--- src/rtl/logic_result_buffer_pkg.sv ---
// Shared types for the logic-unit result buffer.
//   LRB_WIDTH      : default data width of a logic result
//   result_flags_t : status flags derived from a result {zero, neg, parity}
//   result_entry_t : one stored FIFO entry {data, flags}
//   occ_state_t    : occupancy state of the buffer
package logic_result_buffer_pkg;

    localparam int LRB_WIDTH = 32;

    typedef struct packed {
        logic zero;
        logic neg;
        logic parity;
    } result_flags_t;

    typedef struct packed {
        logic [LRB_WIDTH-1:0] data;
        result_flags_t        flags;
    } result_entry_t;

    typedef enum logic [1:0] {
        OCC_EMPTY   = 2'd0,
        OCC_PARTIAL = 2'd1,
        OCC_FULL    = 2'd2
    } occ_state_t;

endpackage

--- src/rtl/logic_result_buffer_if.sv ---
// Handshake bundle between the logic unit, the result buffer and the consumer.
//   in_valid/in_data/in_ready           : upstream push channel
//   out_valid/out_ready/out_data/flags  : downstream pop channel
//   slave  : the buffer side
//   master : the environment side (logic unit + consumer)
interface logic_result_buffer_if #(
    parameter int WIDTH = 32
);
    logic             in_valid;
    logic [WIDTH-1:0] in_data;
    logic             in_ready;
    logic             out_valid;
    logic             out_ready;
    logic [WIDTH-1:0] out_data;
    logic             out_zero;
    logic             out_neg;
    logic             out_parity;

    modport slave (
        input  in_valid, in_data, out_ready,
        output in_ready, out_valid, out_data, out_zero, out_neg, out_parity
    );

    modport master (
        output in_valid, in_data, out_ready,
        input  in_ready, out_valid, out_data, out_zero, out_neg, out_parity
    );
endinterface

--- src/rtl/result_flag_gen.sv ---
// Combinational status-flag generator for a logic-unit result.
//   in_data : result word
//   flags   : zero (word == 0), neg (MSB), parity (1 = odd number of ones)
module result_flag_gen
    import logic_result_buffer_pkg::*;
#(
    parameter int WIDTH = LRB_WIDTH
) (
    input  logic [WIDTH-1:0] in_data,
    output result_flags_t    flags
);

    always_comb begin
        flags        = '0;
        flags.zero   = ~|in_data;
        flags.neg    = in_data[WIDTH-1];
        flags.parity = ^in_data;
    end

endmodule

--- src/rtl/logic_result_buffer.sv ---
// Registered output stage after the bitwise logic unit.
// Results are pushed with precomputed flags into a DEPTH-entry FIFO and
// delivered through a valid/ready handshake; popped results are counted.
//   clk   : system clock
//   reset : synchronous, active-high
//   bus   : handshake bundle (slave side)
//   count : results popped since reset, wraps at 2^CNT_W
//
// state       | meaning
// OCC_EMPTY   | no entries; out_valid low, in_ready high
// OCC_PARTIAL | 0 < occupancy < DEPTH; both valid and ready high
// OCC_FULL    | occupancy == DEPTH; in_ready low
module logic_result_buffer
    import logic_result_buffer_pkg::*;
#(
    parameter int WIDTH = LRB_WIDTH,
    parameter int DEPTH = 2,
    parameter int CNT_W = 16
) (
    input  logic                  clk,
    input  logic                  reset,
    logic_result_buffer_if.slave  bus,
    output logic [CNT_W-1:0]      count
);

    localparam int PTR_W = $clog2(DEPTH);
    localparam int OCC_W = $clog2(DEPTH + 1);
    localparam logic [OCC_W-1:0] FULL_LVL = OCC_W'(DEPTH);

    logic [WIDTH-1:0] mem_data  [DEPTH];
    result_flags_t    mem_flags [DEPTH];

    logic [PTR_W-1:0] wr_ptr;
    logic [PTR_W-1:0] rd_ptr;
    logic [OCC_W-1:0] occ;
    logic [OCC_W-1:0] occ_next;
    occ_state_t       state;

    result_flags_t    in_flags;
    result_flags_t    head_flags;
    logic             out_valid_i;
    logic             in_ready_i;
    logic             push;
    logic             pop;

    result_flag_gen #(.WIDTH(WIDTH)) u_flag_gen (
        .in_data (bus.in_data),
        .flags   (in_flags)
    );

    // Handshake qualifiers depend only on the registered state (plus reset,
    // which keeps in_ready low during the reset cycles themselves).
    assign out_valid_i = (state != OCC_EMPTY);
    assign in_ready_i  = !reset && (state != OCC_FULL);
    assign push        = bus.in_valid && in_ready_i;
    assign pop         = out_valid_i && bus.out_ready;

    always_comb begin
        occ_next = occ;
        case ({push, pop})
            2'b10:   occ_next = occ + OCC_W'(1);
            2'b01:   occ_next = occ - OCC_W'(1);
            default: occ_next = occ;
        endcase
    end

    always_ff @(posedge clk) begin
        if (reset) begin
            wr_ptr <= '0;
            rd_ptr <= '0;
            occ    <= '0;
            state  <= OCC_EMPTY;
            count  <= '0;
        end else begin
            if (push) begin
                wr_ptr <= wr_ptr + PTR_W'(1);
            end
            if (pop) begin
                rd_ptr <= rd_ptr + PTR_W'(1);
                count  <= count + CNT_W'(1);
            end
            occ <= occ_next;
            if (occ_next == '0) begin
                state <= OCC_EMPTY;
            end else if (occ_next == FULL_LVL) begin
                state <= OCC_FULL;
            end else begin
                state <= OCC_PARTIAL;
            end
        end
    end

    // Storage is not cleared by reset; stale entries are unreachable because
    // occupancy is zeroed and the outputs are gated by out_valid.
    always_ff @(posedge clk) begin
        if (push) begin
            mem_data[wr_ptr]  <= bus.in_data;
            mem_flags[wr_ptr] <= in_flags;
        end
    end

    assign head_flags     = mem_flags[rd_ptr];
    assign bus.in_ready   = in_ready_i;
    assign bus.out_valid  = out_valid_i;
    assign bus.out_data   = out_valid_i ? mem_data[rd_ptr] : '0;
    assign bus.out_zero   = out_valid_i & head_flags.zero;
    assign bus.out_neg    = out_valid_i & head_flags.neg;
    assign bus.out_parity = out_valid_i & head_flags.parity;

endmodule

--- src/flat_wrapper.sv ---
// flat-port wrapper written by rule: the top's interface ports become plain ports
module logic_result_buffer_flat import logic_result_buffer_pkg::*;
#(
    parameter int WIDTH = LRB_WIDTH,
    parameter int DEPTH = 2,
    parameter int CNT_W = 16
)
  (clk, reset, count, bus_in_valid, bus_in_data, bus_out_ready, bus_in_ready, bus_out_valid, bus_out_data, bus_out_zero, bus_out_neg, bus_out_parity);
  logic_result_buffer_if #(.WIDTH(WIDTH)) bus_i ();
  input  logic clk;
  input  logic reset;
  output logic [CNT_W-1:0] count;
  input wire logic [$bits(bus_i.in_valid)-1:0] bus_in_valid;
  input wire logic [$bits(bus_i.in_data)-1:0] bus_in_data;
  input wire logic [$bits(bus_i.out_ready)-1:0] bus_out_ready;
  output wire logic [$bits(bus_i.in_ready)-1:0] bus_in_ready;
  output wire logic [$bits(bus_i.out_valid)-1:0] bus_out_valid;
  output wire logic [$bits(bus_i.out_data)-1:0] bus_out_data;
  output wire logic [$bits(bus_i.out_zero)-1:0] bus_out_zero;
  output wire logic [$bits(bus_i.out_neg)-1:0] bus_out_neg;
  output wire logic [$bits(bus_i.out_parity)-1:0] bus_out_parity;
  assign bus_i.in_valid = bus_in_valid;
  assign bus_i.in_data = bus_in_data;
  assign bus_i.out_ready = bus_out_ready;
  assign bus_in_ready = bus_i.in_ready;
  assign bus_out_valid = bus_i.out_valid;
  assign bus_out_data = bus_i.out_data;
  assign bus_out_zero = bus_i.out_zero;
  assign bus_out_neg = bus_i.out_neg;
  assign bus_out_parity = bus_i.out_parity;
  logic_result_buffer #(.WIDTH(WIDTH), .DEPTH(DEPTH), .CNT_W(CNT_W)) u_core (.clk(clk), .reset(reset), .bus(bus_i), .count(count));
endmodule
--- config.mk ---
export PLATFORM = asap7
export DESIGN_NAME = logic_result_buffer_flat
export DESIGN_NICKNAME = d
export VERILOG_FILES = /design/src/rtl/logic_result_buffer_pkg.sv /design/src/rtl/logic_result_buffer_if.sv /design/src/rtl/result_flag_gen.sv /design/src/rtl/logic_result_buffer.sv /design/src/flat_wrapper.sv
export SDC_FILE = /design/constraint.sdc
export NUM_CORES = 1
export LEC_CHECK = 0
export ABC_AREA = 1
export BUFFER_PORTS_ARGS = -buffer_cell BUFx2_ASAP7_75t_R
export CAP_MARGIN = 10
export CORE_ASPECT_RATIO = 0.75
export CORE_MARGIN = 2
export CORE_UTILIZATION = 40
export CORNER = TC
export CTS_BUF_LIST = BUFx4_ASAP7_75t_R BUFx8_ASAP7_75t_R BUFx16f_ASAP7_75t_R
export DETAILED_ROUTE_END_ITERATION = 7
export GPL_TIMING_DRIVEN = 0
export PLACE_DENSITY_LB_ADDON = 0.2
export SYNTH_ARGS = -nofsm -noshare
export SYNTH_HDL_FRONTEND = slang
export SYNTH_SLANG_ARGS = --single-unit
--- constraint.sdc ---
# times in ps, capacitances in fF
create_clock -name clk -period 560 [get_ports clk]
set_input_delay 84 -clock clk [delete_from_list [all_inputs] [get_ports clk]]
set_output_delay 84 -clock clk [all_outputs]
set_load 3 [all_outputs]
==> flow_summary.rst, run 1 <==
.. list-table::
   :header-rows: 1

   * - Metric
     - Value
   * - Final ANT Viol Nets
     - 0
   * - Most frequent standard cell in the layout excluding fill and tap cells
     - BUFx2_ASAP7_75t_R
   * - Effective utilization at floorplan
     - about two fifths
   * - Distinct cell type count of the synthesized netlist
     - 32
   * - Wire length of the first global-routing pass
     - roughly 2.3 mm
   * - Fmax achieved
     - 2640 MHz
   * - Post-route clock period utilization
     - between 60% and 70%
   * - Count of endpoints failing hold in the final timing report
     - 0
   * - Maxcap violations
     - 0
   * - Type of the tightest min-delay check
     - in -> reg
   * - Register clock-pin slew on the reported worst setup and hold paths
     - 28 ps
   * - Antenna diode count
     - 0
   * - Maximum clock path buffer count
     - 2
   * - Fraction of layout instances using a drive strength above 1
     - 38.1%
   * - Mean instance size in the synthesized netlist
     - roughly 0.13 um^2
   * - Worst EP arrival
     - ~300 ps
   * - Crit path setup slack, layout
     - between 150 and 200 ps
   * - Detail-routed via count per cell
     - ~6.5
   * - TritonCTS clock tree
     - done
   * - Number of top-level design ports
     - between 80 and 90
   * - Worst Path Required
     - roughly 480 ps
   * - P per Cell Area
     - about 11000 mW/mm^2
   * - Final Net Count
     - ~650
   * - Worst slew slack as a fraction of its limit
     - 81.2%
   * - Maximum number of pins on one net before global-route repair
     - 15
   * - VDD IR max
     - 3.33 mV
   * - Input/output buffers
     - between 80 and 90
   * - Number of core rows
     - 41
   * - Detailed-route via count
     - ~4600
   * - Static power due to leakage
     - 67.9 nW
   * - Summed instance area of the synthesized netlist
     - around 68 um^2
   * - Gp weighted congestion
     - about 0.54
   * - HPWL after detailed placement
     - roughly 1.1 mm
   * - Die W
     - 19.0 um
   * - Count of unresolved DRC violations after routing
     - 0
   * - Number of clock sinks
     - around 90
   * - Chain of cells forming the critical path
     - BUFx2 > BUFx2 > BUFx2 > OA211x2 > BUFx2
   * - Total Wirelength
     - approximately 1.4 mm
   * - Critical Path Sink Type
     - primary output
   * - Clock latency of the later-clocked register in the worst-skew pair
     - ~66 ps
   * - Violation count after the first detailed-route iteration
     - 47
   * - Worst path buffer plus inverter count
     - 4
   * - Vias in the first global route
     - between 4000 and 5000
   * - Filler cell count
     - approximately 890
   * - Number of buffers inserted by post-CTS setup repair
     - 0
   * - Result of the run
     - complete, no violations
   * - Synthesized netlist net count
     - about 560
   * - Nature of the critical path startpoint
     - flop
   * - Yosys warning total
     - 1
   * - Grt total ovfl
     - 0
   * - H-tree levels
     - 3
   * - Drt wl/cell
     - 2.05 um
   * - Most frequent cell on the critical path
     - BUFx2_ASAP7_75t_R
   * - Post-synthesis sequential element count
     - 91
   * - Max stage delay cell, worst path
     - DFFHQNx1_ASAP7_75t_R
   * - Worst-Margin Slew
     - 60.0 ps
   * - Clock Skew
     - roughly 4.5 ps
   * - Max-slew violation count
     - 0
   * - Post-layout min period
     - 379 ps
   * - Iteration count of the initial detailed-routing pass
     - 3
   * - Clock root cell
     - BUFx4_ASAP7_75t_R
   * - Total negative setup slack
     - 0 ps
   * - Number of buffers inserted during clock tree synthesis
     - 9
   * - Area delta synth->final
     - 15.7%
   * - Post-layout power
     - around 0.00087 W
   * - Total global-route track usage
     - between 6 and 7%
   * - Cell type group with the largest total delay on the critical path
     - buffers and inverters
   * - Unrepaired setup endpoints after global routing
     - no
   * - Final worst hold slack
     - approximately 27 ps
   * - Post-synthesis sequential area ratio
     - roughly two fifths
   * - Y dimension of the die
     - about 15 um
   * - Gate Count Post-Synth
     - 519
   * - Final-report setup violation count
     - 0
   * - CORE AREA
     - around 160 um^2
   * - Hold bufs inserted after CTS
     - 0
   * - Post-place setup slack
     - between 200 and 300 ps
   * - Setup Crit Path Kind
     - reg -> out
   * - Post-cts resize count
     - 0
   * - Top library cells by usage in the layout, fill and taps aside
     - BUFx2_ASAP7_75t_R (100), DFFHQNx1_ASAP7_75t_R (91), NOR2x1_ASAP7_75t_R (88)
   * - Crit-path max FO
     - 10
   * - Die Area
     - between 200 and 300 um^2
   * - Stage delay of the slowest cell on the critical path
     - around 51 ps
per-layer routing:
metal  up-vias  global-route usage [%]  wire length [um]
M7           -                       0                 0
M5           0                    2.21                78
M4          62                    2.82               114
M2        2417                    13.9               624
M3         208                    11.2               627
M1        1868                       -                 -
M6           0                       0                 0
final timing paths:
| check | endpoint | slack [ps] | cells after the start | from |
|---|---|---|---|---|
| setup / recovery | bus_out_data[23] | 181 | 5 | flop |
| hold / removal | u_core.count[13] | 27 | 2 | reset |
| setup reg to reg | u_core.count[12] | 265 | 9 | u_core.state[0] |
| hold reg to reg | u_core.count[11] | 58 | 1 | u_core.count[11] |
worst register-to-register path: stages (launching register included):
cell                  delay (ps)
DFFHQNx1_ASAP7_75t_R          64
NAND2x2_ASAP7_75t_R           35
NAND2x2_ASAP7_75t_R           35
INVx6_ASAP7_75t_R             26
NAND3x2_ASAP7_75t_R           22
NOR2x2_ASAP7_75t_R            19
AND3x2_ASAP7_75t_R            38
NAND2x2_ASAP7_75t_R           15
AND2x4_ASAP7_75t_R            23
NOR2x2_ASAP7_75t_R             9
final cells by class:
class,instances,area (um^2),area share [%]
clock buffer,13,1.69,2.16
tap,82,2.39,3.06
buffer,28,3.25,4.16
multi-input combinational,342,35.1,44.9
timing repair buffer,87,6.34,8.11
inverter,58,2.67,3.41
clock inverter,3,0.204,0.261
sequential,91,26.5,33.9
synth_stat cells, drive strengths merged:
master  instances  area, um^2
BUF            28        3.25
OA21           12        1.22
AND2            6       0.583
OA211          38        4.43
DFFHQN         91        26.5
NOR2           92        8.28
NAND2          57        5.28
AND4            3       0.306
XOR2           32        5.15
AND3            5       0.467
NOR3            1       0.160
OR2             2       0.175
AO21           68        5.96
AOI21           9        1.05
XNOR2           1       0.160
OAI21           6       0.700
NAND3           1       0.292
OR3             1      0.0875
OR4             8       0.816
INV            58        2.67
metrics by stage:
step	cells	cell area [um^2]	utilization (%)
after floorplan	519	67.6	-
after global placement	688	76.3	46.3
after detailed placement	688	76.3	46.3
after CTS	704	78.2	47.4
after global routing	704	78.2	47.4
final	704	78.2	47.4
state kept, by name, summed over array words and instances (netlist names), named ones only:
| name | cells |
|---|---|
| u_core.occ | 2 |
| u_core.mem_data | 62 |
| u_core.wr_ptr | 1 |
| u_core.state | 2 |
| u_core.mem_flags | 6 |
| u_core.rd_ptr | 1 |
| u_core.count | 16 |
kinds of logic (layout without fill, tap and decap cells):
| logic type | Yosys count | count (layout) | share of synthesized area [%] |
|---|---|---|---|
| DFF | 91 | 91 | 39.3 |
| xor gates and xnor gates | 33 | 33 | 7.85 |
| and+or+nand+nor | 176 | 176 | 24.3 |
| buffers and inverters | 86 | 189 | 8.76 |
| AOI/OAI and AO/OA | 133 | 133 | 19.8 |
power by group:
group / total, W / internal [W] / switching (W)
Sequential: 0.000368 / 0.000316 / 0.0000516
Clock: 0.000123 / 0.0000579 / 0.0000646
Combinational: 0.000380 / 0.000193 / 0.000187
Total: 0.000870 / 0.000568 / 0.000303
Power figures use the tool's default switching activity.
==> run 2, diff against run 1 <==
--- a/config.mk
+++ b/config.mk
@@ -5,7 +5,7 @@
 export SDC_FILE = /design/constraint.sdc
 export NUM_CORES = 1
 export LEC_CHECK = 0
-export ABC_AREA = 1
+export ABC_AREA = 0
 export BUFFER_PORTS_ARGS = -buffer_cell BUFx2_ASAP7_75t_R
 export CAP_MARGIN = 10
 export CORE_ASPECT_RATIO = 0.75
==> constraint.sdc (replaced) <==
# times in ps, capacitances in fF
create_clock -name clk -period 340 [get_ports clk]
set_input_delay 51 -clock clk [delete_from_list [all_inputs] [get_ports clk]]
set_output_delay 51 -clock clk [all_outputs]
set_load 3 [all_outputs]
==> flow_summary.rst, run 2 <==
.. list-table::
   :header-rows: 1

   * - Metric
     - Value
   * - Chain of cells forming the critical path
     - AND2x2 > INVx2 > BUFx3 > OA211x2 > BUFx2
   * - Area delta synth->final
     - 17.3%
   * - Largest registers
     - u_core.mem_data x62, u_core.count x16, u_core.mem_flags x6
   * - Iteration count of the initial detailed-routing pass
     - 4 (+1)
   * - Antenna diode count
     - 0 (unchanged)
   * - Drt wl/cell
     - 2.14 um (+4.1%)
   * - Clock group share of total power
     - 15.4% (+1.3 points)
   * - Type of the tightest min-delay check
     - in -> reg
   * - Distinct cell type count of the synthesized netlist
     - 25 (-22%)
   * - Detailed-route via count
     - 4633 (+1.7%)
   * - Flip-flop count of the largest register after layout
     - 62 (unchanged)
   * - Number of clock sinks
     - 91 (unchanged)
   * - Worst EP arrival
     - 277 ps (-19 ps)
   * - Post-place setup slack
     - 21.3 ps (-233 ps)
   * - Total negative setup slack
     - 0 ps (unchanged)
   * - Y dimension of the die
     - 14.9 um (-2.3%)
   * - Gp weighted congestion
     - 0.565 (+4.0%)
   * - Int Power
     - 0.000915 W (+61%)
   * - Post-synthesis sequential element count
     - 91 (unchanged)
   * - Cell type group with the largest total delay on the critical path
     - buffers and inverters
   * - P per Cell Area
     - 18700 mW/mm^2 (+68%)
   * - Summed instance area of the synthesized netlist
     - 63.4 um^2 (-6.2%)
   * - Post-synthesis sequential area ratio
     - 41.8% (+2.6 points)
   * - Fmax achieved
     - 3050 MHz
   * - Post-layout power
     - 0.00139 W (+60%)
   * - Mean instance size in the synthesized netlist
     - 0.128 um^2 (-1.6%)
   * - Crit path setup slack, layout
     - 12.5 ps (-168 ps)
   * - Maxcap violations
     - 0 (unchanged)
   * - Filler cell count
     - 810 (-8.5%)
   * - Violation count after the first detailed-route iteration
     - 78 (+66%)
   * - Crit-path max FO
     - 10 (unchanged)
   * - Fraction of layout instances using a drive strength above 1
     - 38.9% (+0.83 points)
   * - Final Net Count
     - 632 (-3.2%)
   * - Combinational share of power
     - 44.2% (+0.6 points)
   * - Post-layout min period
     - 328 ps
   * - Clock root cell
     - BUFx4_ASAP7_75t_R
   * - Worst slew slack as a fraction of its limit
     - 75.8% (-5.4 points)
   * - Result of the run
     - complete, no violations
   * - Setup Crit Path Kind
     - reg -> out
   * - Yosys warning total
     - 1 (unchanged)
   * - Synth Flop Type
     - DFFHQNx1_ASAP7_75t_R
   * - Effective utilization at floorplan
     - 41.6% (+0.65 points)
   * - Synthesized netlist net count
     - 531 (-4.3%)
   * - Input/output buffers
     - 88 (+1.1%)
   * - Top cells by area, synth
     - DFFHQNx1_ASAP7_75t_R (42%), AO21x1_ASAP7_75t_R (9.4%), XNOR2x2_ASAP7_75t_R (8.3%)
   * - Area of all sequential standard cells
     - 26.5 um^2 (unchanged)
   * - Register clock-pin slew on the reported worst setup and hold paths
     - 29 ps (about the same)
   * - Number of core rows
     - 39 (-4.9%)
   * - TritonCTS clock tree
     - done
   * - Wire length of the first global-routing pass
     - 2.19 mm (-3.5%)
   * - Final-report setup violation count
     - 0 (unchanged)
   * - Count of unresolved DRC violations after routing
     - 0 (unchanged)
   * - Maximum clock path buffer count
     - 2 (unchanged)
   * - Nature of the critical path startpoint
     - flop
   * - Clock Skew
     - 5.06 ps (+0.537 ps)
   * - Grt total ovfl
     - 0 (unchanged)
   * - Maximum number of pins on one net before global-route repair
     - 16 (+1)
   * - Die W
     - 18.5 um (-2.5%)
   * - Placed Cells incl. Taps
     - 661 (-3.9%)
   * - Worst Path Required
     - 289 ps (-187 ps)
   * - Leading area contributor after synthesis
     - DFFHQNx1_ASAP7_75t_R
   * - Async set-reset flop share out of synthesis
     - 0% (unchanged)
   * - Critical Path Sink Type
     - primary output
   * - Sequential share of power
     - 40.4% (-1.9 points)
   * - Static power due to leakage
     - 65.7 nW (-3.3%)
   * - CORE AREA
     - 152 um^2 (-7.6%)
   * - Most frequent standard cell in the layout excluding fill and tap cells
     - BUFx2_ASAP7_75t_R
   * - Die Area
     - 276 um^2 (-4.7%)
   * - Stage delay of the slowest cell on the critical path
     - 58 ps (+6 ps)
   * - Count of endpoints failing hold in the final timing report
     - 0 (unchanged)
   * - Gate Count Post-Synth
     - 495 (-4.6%)
   * - VDD IR max
     - 4.60 mV (+38%)
   * - H-tree levels
     - 3 (unchanged)
   * - Clock latency of the later-clocked register in the worst-skew pair
     - 67 ps (about the same)
   * - HPWL after detailed placement
     - 1.10 mm (-0.39%)
   * - Most instantiated cells after synthesis
     - DFFHQNx1_ASAP7_75t_R (91), AO21x1_ASAP7_75t_R (68), INVx1_ASAP7_75t_R (58), NAND2x1_ASAP7_75t_R (48), AND3x1_ASAP7_75t_R (41)
   * - Top library cells by usage in the layout, fill and taps aside
     - BUFx2_ASAP7_75t_R (114), DFFHQNx1_ASAP7_75t_R (91), AO21x1_ASAP7_75t_R (68)
   * - Most common cell in the netlist
     - DFFHQNx1_ASAP7_75t_R
   * - Worst path buffer plus inverter count
     - 3 (-1)
   * - Register containing the most flip-flops in the final layout
     - u_core.mem_data
   * - Unrepaired setup endpoints after global routing
     - no
   * - Max-slew violation count
     - 0 (unchanged)
   * - Number of buffers inserted during clock tree synthesis
     - 9 (unchanged)
   * - Switching power summed over all nets
     - 0.000477 W (+58%)
   * - Detail-routed via count per cell
     - 6.82 (+5.5%)
   * - Net Sw Frac
     - 34.3% (-0.52 points)
   * - Number of top-level design ports
     - 89 (unchanged)
   * - Vias in the first global route
     - 4211 (-5.8%)
   * - Area of combinational cells with multiple inputs
     - 31.9 um^2 (-9.1%)
   * - Worst-Margin Slew
     - 77.4 ps (+17.4 ps)
   * - Share of the synthesized area in the top cell type
     - 41.8% (+2.6 points)
   * - Total global-route track usage
     - 6.24% (+0.11 points)
   * - Post-route clock period utilization
     - 96.3%
   * - Final ANT Viol Nets
     - 0 (unchanged)
   * - Non-filler cells in the finished layout
     - 679 (-3.6%)
   * - Total Wirelength
     - 1.45 mm (+0.42%)
   * - Max stage delay cell, worst path
     - DFFHQNx1_ASAP7_75t_R
==> run 2: cell count changes in the layout (fill, tap and decap cells not counted), moves of 5 or more <==
cell,change
NOR2x1_ASAP7_75t_R,-49
AND3x1_ASAP7_75t_R,+38
XNOR2x2_ASAP7_75t_R,+32
XOR2x2_ASAP7_75t_R,-27
BUFx2_ASAP7_75t_R,+14
AOI21x1_ASAP7_75t_R,-8
BUFx6f_ASAP7_75t_R,-7
OA21x2_ASAP7_75t_R,-7
OR5x1_ASAP7_75t_R,+6
NAND2x2_ASAP7_75t_R,-5
==> run 2: cell type report <==
cell class / count / area share [%]
clock buffers: 12 / 2.33
flip-flops and latches: 91 / 35.7
well taps: 78 / 3.06
plain buffers: 32 / 3.35
inverters: 58 / 3.43
clock inverters: 4 / 0.412
multi-input cells: 314 / 42.9
repair buffers: 90 / 8.84
==> run 2: path summary, 6_finish.rpt <==
kind                                       start                endpoint  slack (ps)  depth (start not counted)
worst min-delay path             bus_in_data[21]  u_core.mem_data[0][21]           8                          2
worst max register to register   u_core.count[1]        u_core.count[15]          18                          7
worst max-delay path             u_core.state[1]         bus_out_data[2]          12                          5
worst min register to register  u_core.count[14]        u_core.count[14]          57                          1
==> run 2: routing by layer <==
| layer | wire, um | GRT usage, % | share of wire (%) |
|---|---|---|---|
| M5 | 91 | 3.02 | 6.3 |
| M3 | 609 | 10.7 | 42 |
| M7 | 0 | 0 | 0 |
| M4 | 148 | 2.91 | 10 |
| M2 | 600 | 14.2 | 41 |
| M6 | 0 | 0 | 0 |
==> run 2: power groups by stage <==
stage / logic, W / registers (W) / clock network [W]
2_1_floorplan: 0.000476 / 0.000574 / 0
3_3_place_gp: 0.000606 / 0.000578 / 0
3_5_place_dp: 0.000610 / 0.000579 / 0
4_1_cts: 0.000617 / 0.000564 / 0.000218
5_1_grt: 0.000647 / 0.000568 / 0.000227
6_report: 0.000615 / 0.000563 / 0.000214
==> run 2: repair_timing <==
item	in CTS	in global routing
endpoints found under the setup margin	30	30
setup buffers	0	1
hold buffers	1	0
gates resized for setup	4	3
hold endpoints to repair	3	0
==> run 2: cell families after synthesis <==
group / Yosys count / synth area share (%)
simple gates: 163 / 23.1
compound gates: 113 / 17.6
flops: 91 / 41.8
buf+inv: 90 / 7.79
xor+xnor: 38 / 9.63
==> run 2: worst reg2reg max path, delay by kind of cell, from the launching register on <==
family | cells | stage delay (ps)
buffers and inverters | 1 | 23
XOR/XNOR | 1 | 16
AND/OR/NAND/NOR | 5 | 208
flip-flops | 1 | 67
==> run 2: stage by stage <==
stage	hold WS (ps)	util (%)	instance area, um^2
global route	3.37	48.8	74.4
CTS	5.33	48.7	74.3
detailed placement	57.5	47.3	72.1
floorplan	48.2	-	63.4
global placement	56.2	47.3	72.1
finish	7.80	48.8	74.4
==> run 3, diff against run 2 <==
--- a/config.mk
+++ b/config.mk
@@ -6,16 +6,18 @@
 export NUM_CORES = 1
 export LEC_CHECK = 0
 export ABC_AREA = 0
+export ABC_CLOCK_PERIOD_IN_PS = 340
 export BUFFER_PORTS_ARGS = -buffer_cell BUFx2_ASAP7_75t_R
 export CAP_MARGIN = 10
 export CORE_ASPECT_RATIO = 0.75
 export CORE_MARGIN = 2
 export CORE_UTILIZATION = 40
 export CORNER = TC
-export CTS_BUF_LIST = BUFx4_ASAP7_75t_R BUFx8_ASAP7_75t_R BUFx16f_ASAP7_75t_R
+export CTS_BUF_LIST = BUFx16f_ASAP7_75t_R
 export DETAILED_ROUTE_END_ITERATION = 7
 export GPL_TIMING_DRIVEN = 0
 export PLACE_DENSITY_LB_ADDON = 0.2
+export SLEW_MARGIN = 5
 export SYNTH_ARGS = -nofsm -noshare
 export SYNTH_HDL_FRONTEND = slang
 export SYNTH_SLANG_ARGS = --single-unit
==> flow_summary.rst, run 3 (synthesized netlist as in run 2, its figures left out) <==
.. list-table::
   :header-rows: 1

   * - Metric
     - Value
   * - Result of the run
     - complete, no violations
   * - Total Wirelength
     - 1.45 mm (-0.21%)
   * - Destination of the worst register-to-register timing path
     - u_core.count[15]
   * - Violation count after the first detailed-route iteration
     - 88 (+13%)
   * - Clock latency of the later-clocked register in the worst-skew pair
     - 49 ps (-18 ps)
   * - Unrepaired setup endpoints after global routing
     - no
   * - CORE AREA
     - 152 um^2 (unchanged)
   * - Number of clock sinks
     - 91 (unchanged)
   * - Gp weighted congestion
     - 0.565 (unchanged)
   * - Fraction of layout instances using a drive strength above 1
     - 38.7% (-0.20 points)
   * - Maximum number of pins on one net before global-route repair
     - 16 (unchanged)
   * - Crit-path max FO
     - 8 (-2)
   * - Clock root cell
     - BUFx16f_ASAP7_75t_R
   * - Endpoint of the worst hold-timing path
     - u_core.occ[0]
   * - Die Area
     - 276 um^2 (unchanged)
   * - Worst slew slack as a fraction of its limit
     - 75.5% (-0.34 points)
   * - Number of top-level design ports
     - 89 (unchanged)
   * - Final-report setup violation count
     - 0 (unchanged)
   * - Cell count of the worst reg-to-reg path
     - 7 (unchanged)
   * - Vias in the first global route
     - 4192 (-0.45%)
   * - Grt total ovfl
     - 0 (unchanged)
   * - Final ANT Viol Nets
     - 0 (unchanged)
   * - Number of core rows
     - 39 (unchanged)
   * - Largest registers
     - u_core.mem_data x62, u_core.count x16, u_core.mem_flags x6
   * - Share of the core filled with cells
     - 49.9% (+1.1 points)
   * - VDD IR max
     - 5.45 mV (+18%)
   * - Antenna diode count
     - 0 (unchanged)
   * - Static power due to leakage
     - 68.5 nW (+4.2%)
   * - Hold bufs inserted after CTS
     - 0 (-1)
   * - Type of the tightest min-delay check
     - in -> reg
   * - Worst Hold Launch
     - reset
   * - Register containing the most flip-flops in the final layout
     - u_core.mem_data
   * - Worst Path Required
     - 377 ps (+88 ps)
   * - Maxcap violations
     - 0 (unchanged)
   * - Area delta synth->final
     - 19.9%
   * - Maximum clock path buffer count
     - 2 (unchanged)
   * - Critical Path Sink Type
     - flop
   * - Die W
     - 18.5 um (unchanged)
   * - Post-route clock period utilization
     - 94.0% (-2.4 points)
   * - Register clock-pin slew on the reported worst setup and hold paths
     - 13 ps (-16 ps)
   * - Detailed-route via count
     - 4556 (-1.7%)
   * - Flip-flop count of the largest register after layout
     - 62 (unchanged)
   * - Worst hold path depth
     - 2 (unchanged)
   * - Detail-routed via count per cell
     - 6.73 (-1.4%)
   * - Total negative setup slack
     - 0 ps (unchanged)
   * - Final Net Count
     - 630 (-0.32%)
   * - H-tree levels
     - 3 (unchanged)
   * - Worst reg2reg setup slack
     - 20 ps (+3 ps)
   * - Most frequent standard cell in the layout excluding fill and tap cells
     - BUFx2_ASAP7_75t_R
   * - Critical register-to-register path startpoint
     - u_core.count[1]
   * - HPWL after detailed placement
     - 1.10 mm (unchanged)
   * - Final worst hold slack
     - 23.0 ps (+15.2 ps)
   * - Post-cts resize count
     - 0 (-4)
   * - Total global-route track usage
     - 6.23% (-0.0067 points)
   * - Iteration count of the initial detailed-routing pass
     - 4 (unchanged)
   * - Drt wl/cell
     - 2.14 um (about the same)
   * - Max-slew violation count
     - 0 (unchanged)
   * - Nature of the critical path startpoint
     - flop
   * - Count of unresolved DRC violations after routing
     - 0 (unchanged)
   * - Worst-Margin Slew
     - 78.5 ps (+1.08 ps)
   * - Non-Filler Cell Area, Final
     - 76.0 um^2 (+2.2%)
   * - Count of endpoints failing hold in the final timing report
     - 0 (unchanged)
   * - Cell Area, Placed
     - 72.1 um^2 (unchanged)
   * - Post-layout min period
     - 320 ps (-7.99 ps)
   * - Worst EP arrival
     - 356 ps (+80 ps)
   * - Effective utilization at floorplan
     - 41.6% (unchanged)
   * - Filler cell count
     - 812 (+0.25%)
   * - Setup Crit Path Kind
     - reg -> reg
   * - Number of buffers inserted during clock tree synthesis
     - 9 (unchanged)
   * - Fmax achieved
     - 3130 MHz (+2.5%)
   * - Number of buffers inserted by post-CTS setup repair
     - 0 (unchanged)
   * - Wire length of the first global-routing pass
     - 2.18 mm (-0.18%)
   * - Top library cells by usage in the layout, fill and taps aside
     - BUFx2_ASAP7_75t_R (119), DFFHQNx1_ASAP7_75t_R (91), AO21x1_ASAP7_75t_R (68)
   * - Input/output buffers
     - 88 (unchanged)
   * - P per Cell Area
     - 20200 mW/mm^2 (+8.1%)
   * - Y dimension of the die
     - 14.9 um (unchanged)
   * - TritonCTS clock tree
     - done
   * - Clock Skew
     - 4.56 ps (-0.504 ps)
   * - Post-layout power
     - 0.00154 W (+10%)
[run 3: cell count changes in the layout (fill, tap and decap cells not counted), sizes merged]
cell	delta
INV	+1
BUF	-3
[run 3: how the worst max path moves through the flow]
stage                    startpoint                to  slack, ps  depth (start not counted)
floorplan           u_core.count[1]  u_core.count[15]         31                          7
global placement    u_core.count[1]  u_core.count[15]         22                          7
detailed placement  u_core.count[1]  u_core.count[15]         21                          7
CTS                 u_core.state[1]  bus_out_data[13]          5                          5
global route                   flop  bus_out_data[22]         11                          5
finish              u_core.count[1]  u_core.count[15]         20                          7
[run 3: metrics by stage]
stage | worst slack (ps) | std cells
after floorplan | 31.3 | 495
after global placement | 21.7 | 661
after detailed placement | 21.3 | 661
after CTS | 5.07 | 677
after global routing | 10.9 | 677
final | 20.5 | 677
[run 3: area by class of cell]
type	instances	area, um^2	area share (%)
Buffer	32	2.41	3.17
Clock buffer	11	3.53	4.64
Clock inverter	5	0.365	0.480
Inverter	58	2.55	3.36
Multi-Input combinational cell	314	31.9	42.0
Sequential cell	91	26.5	34.9
Tap cell	78	2.27	2.99
Timing Repair Buffer	88	6.42	8.44
[run 3: routing by layer]
metal | up-vias | track usage, % | wire length, um
M7 | - | 0 | 0
M6 | 0 | 0 | 0
M5 | 0 | 3.02 | 90
M4 | 67 | 2.94 | 136
M3 | 243 | 10.7 | 608
M2 | 2418 | 14.2 | 612
M1 | 1828 | - | -
[run 3: report_power, final]
group          total [W]  switching (W)  internal (W)
clock network   0.000360       0.000133      0.000227
logic           0.000607       0.000310      0.000298
registers       0.000569      0.0000537      0.000516
total            0.00154       0.000497       0.00104
[run 3: critical path: stages (launching register included)]
cell and delay, ps:
DFFHQNx1_ASAP7_75t_R 62, OR3x1_ASAP7_75t_R 38, OR4x1_ASAP7_75t_R 42, BUFx6f_ASAP7_75t_R 23
OR5x1_ASAP7_75t_R 53, OR4x2_ASAP7_75t_R 54, XNOR2x1_ASAP7_75t_R 16, AND2x4_ASAP7_75t_R 20
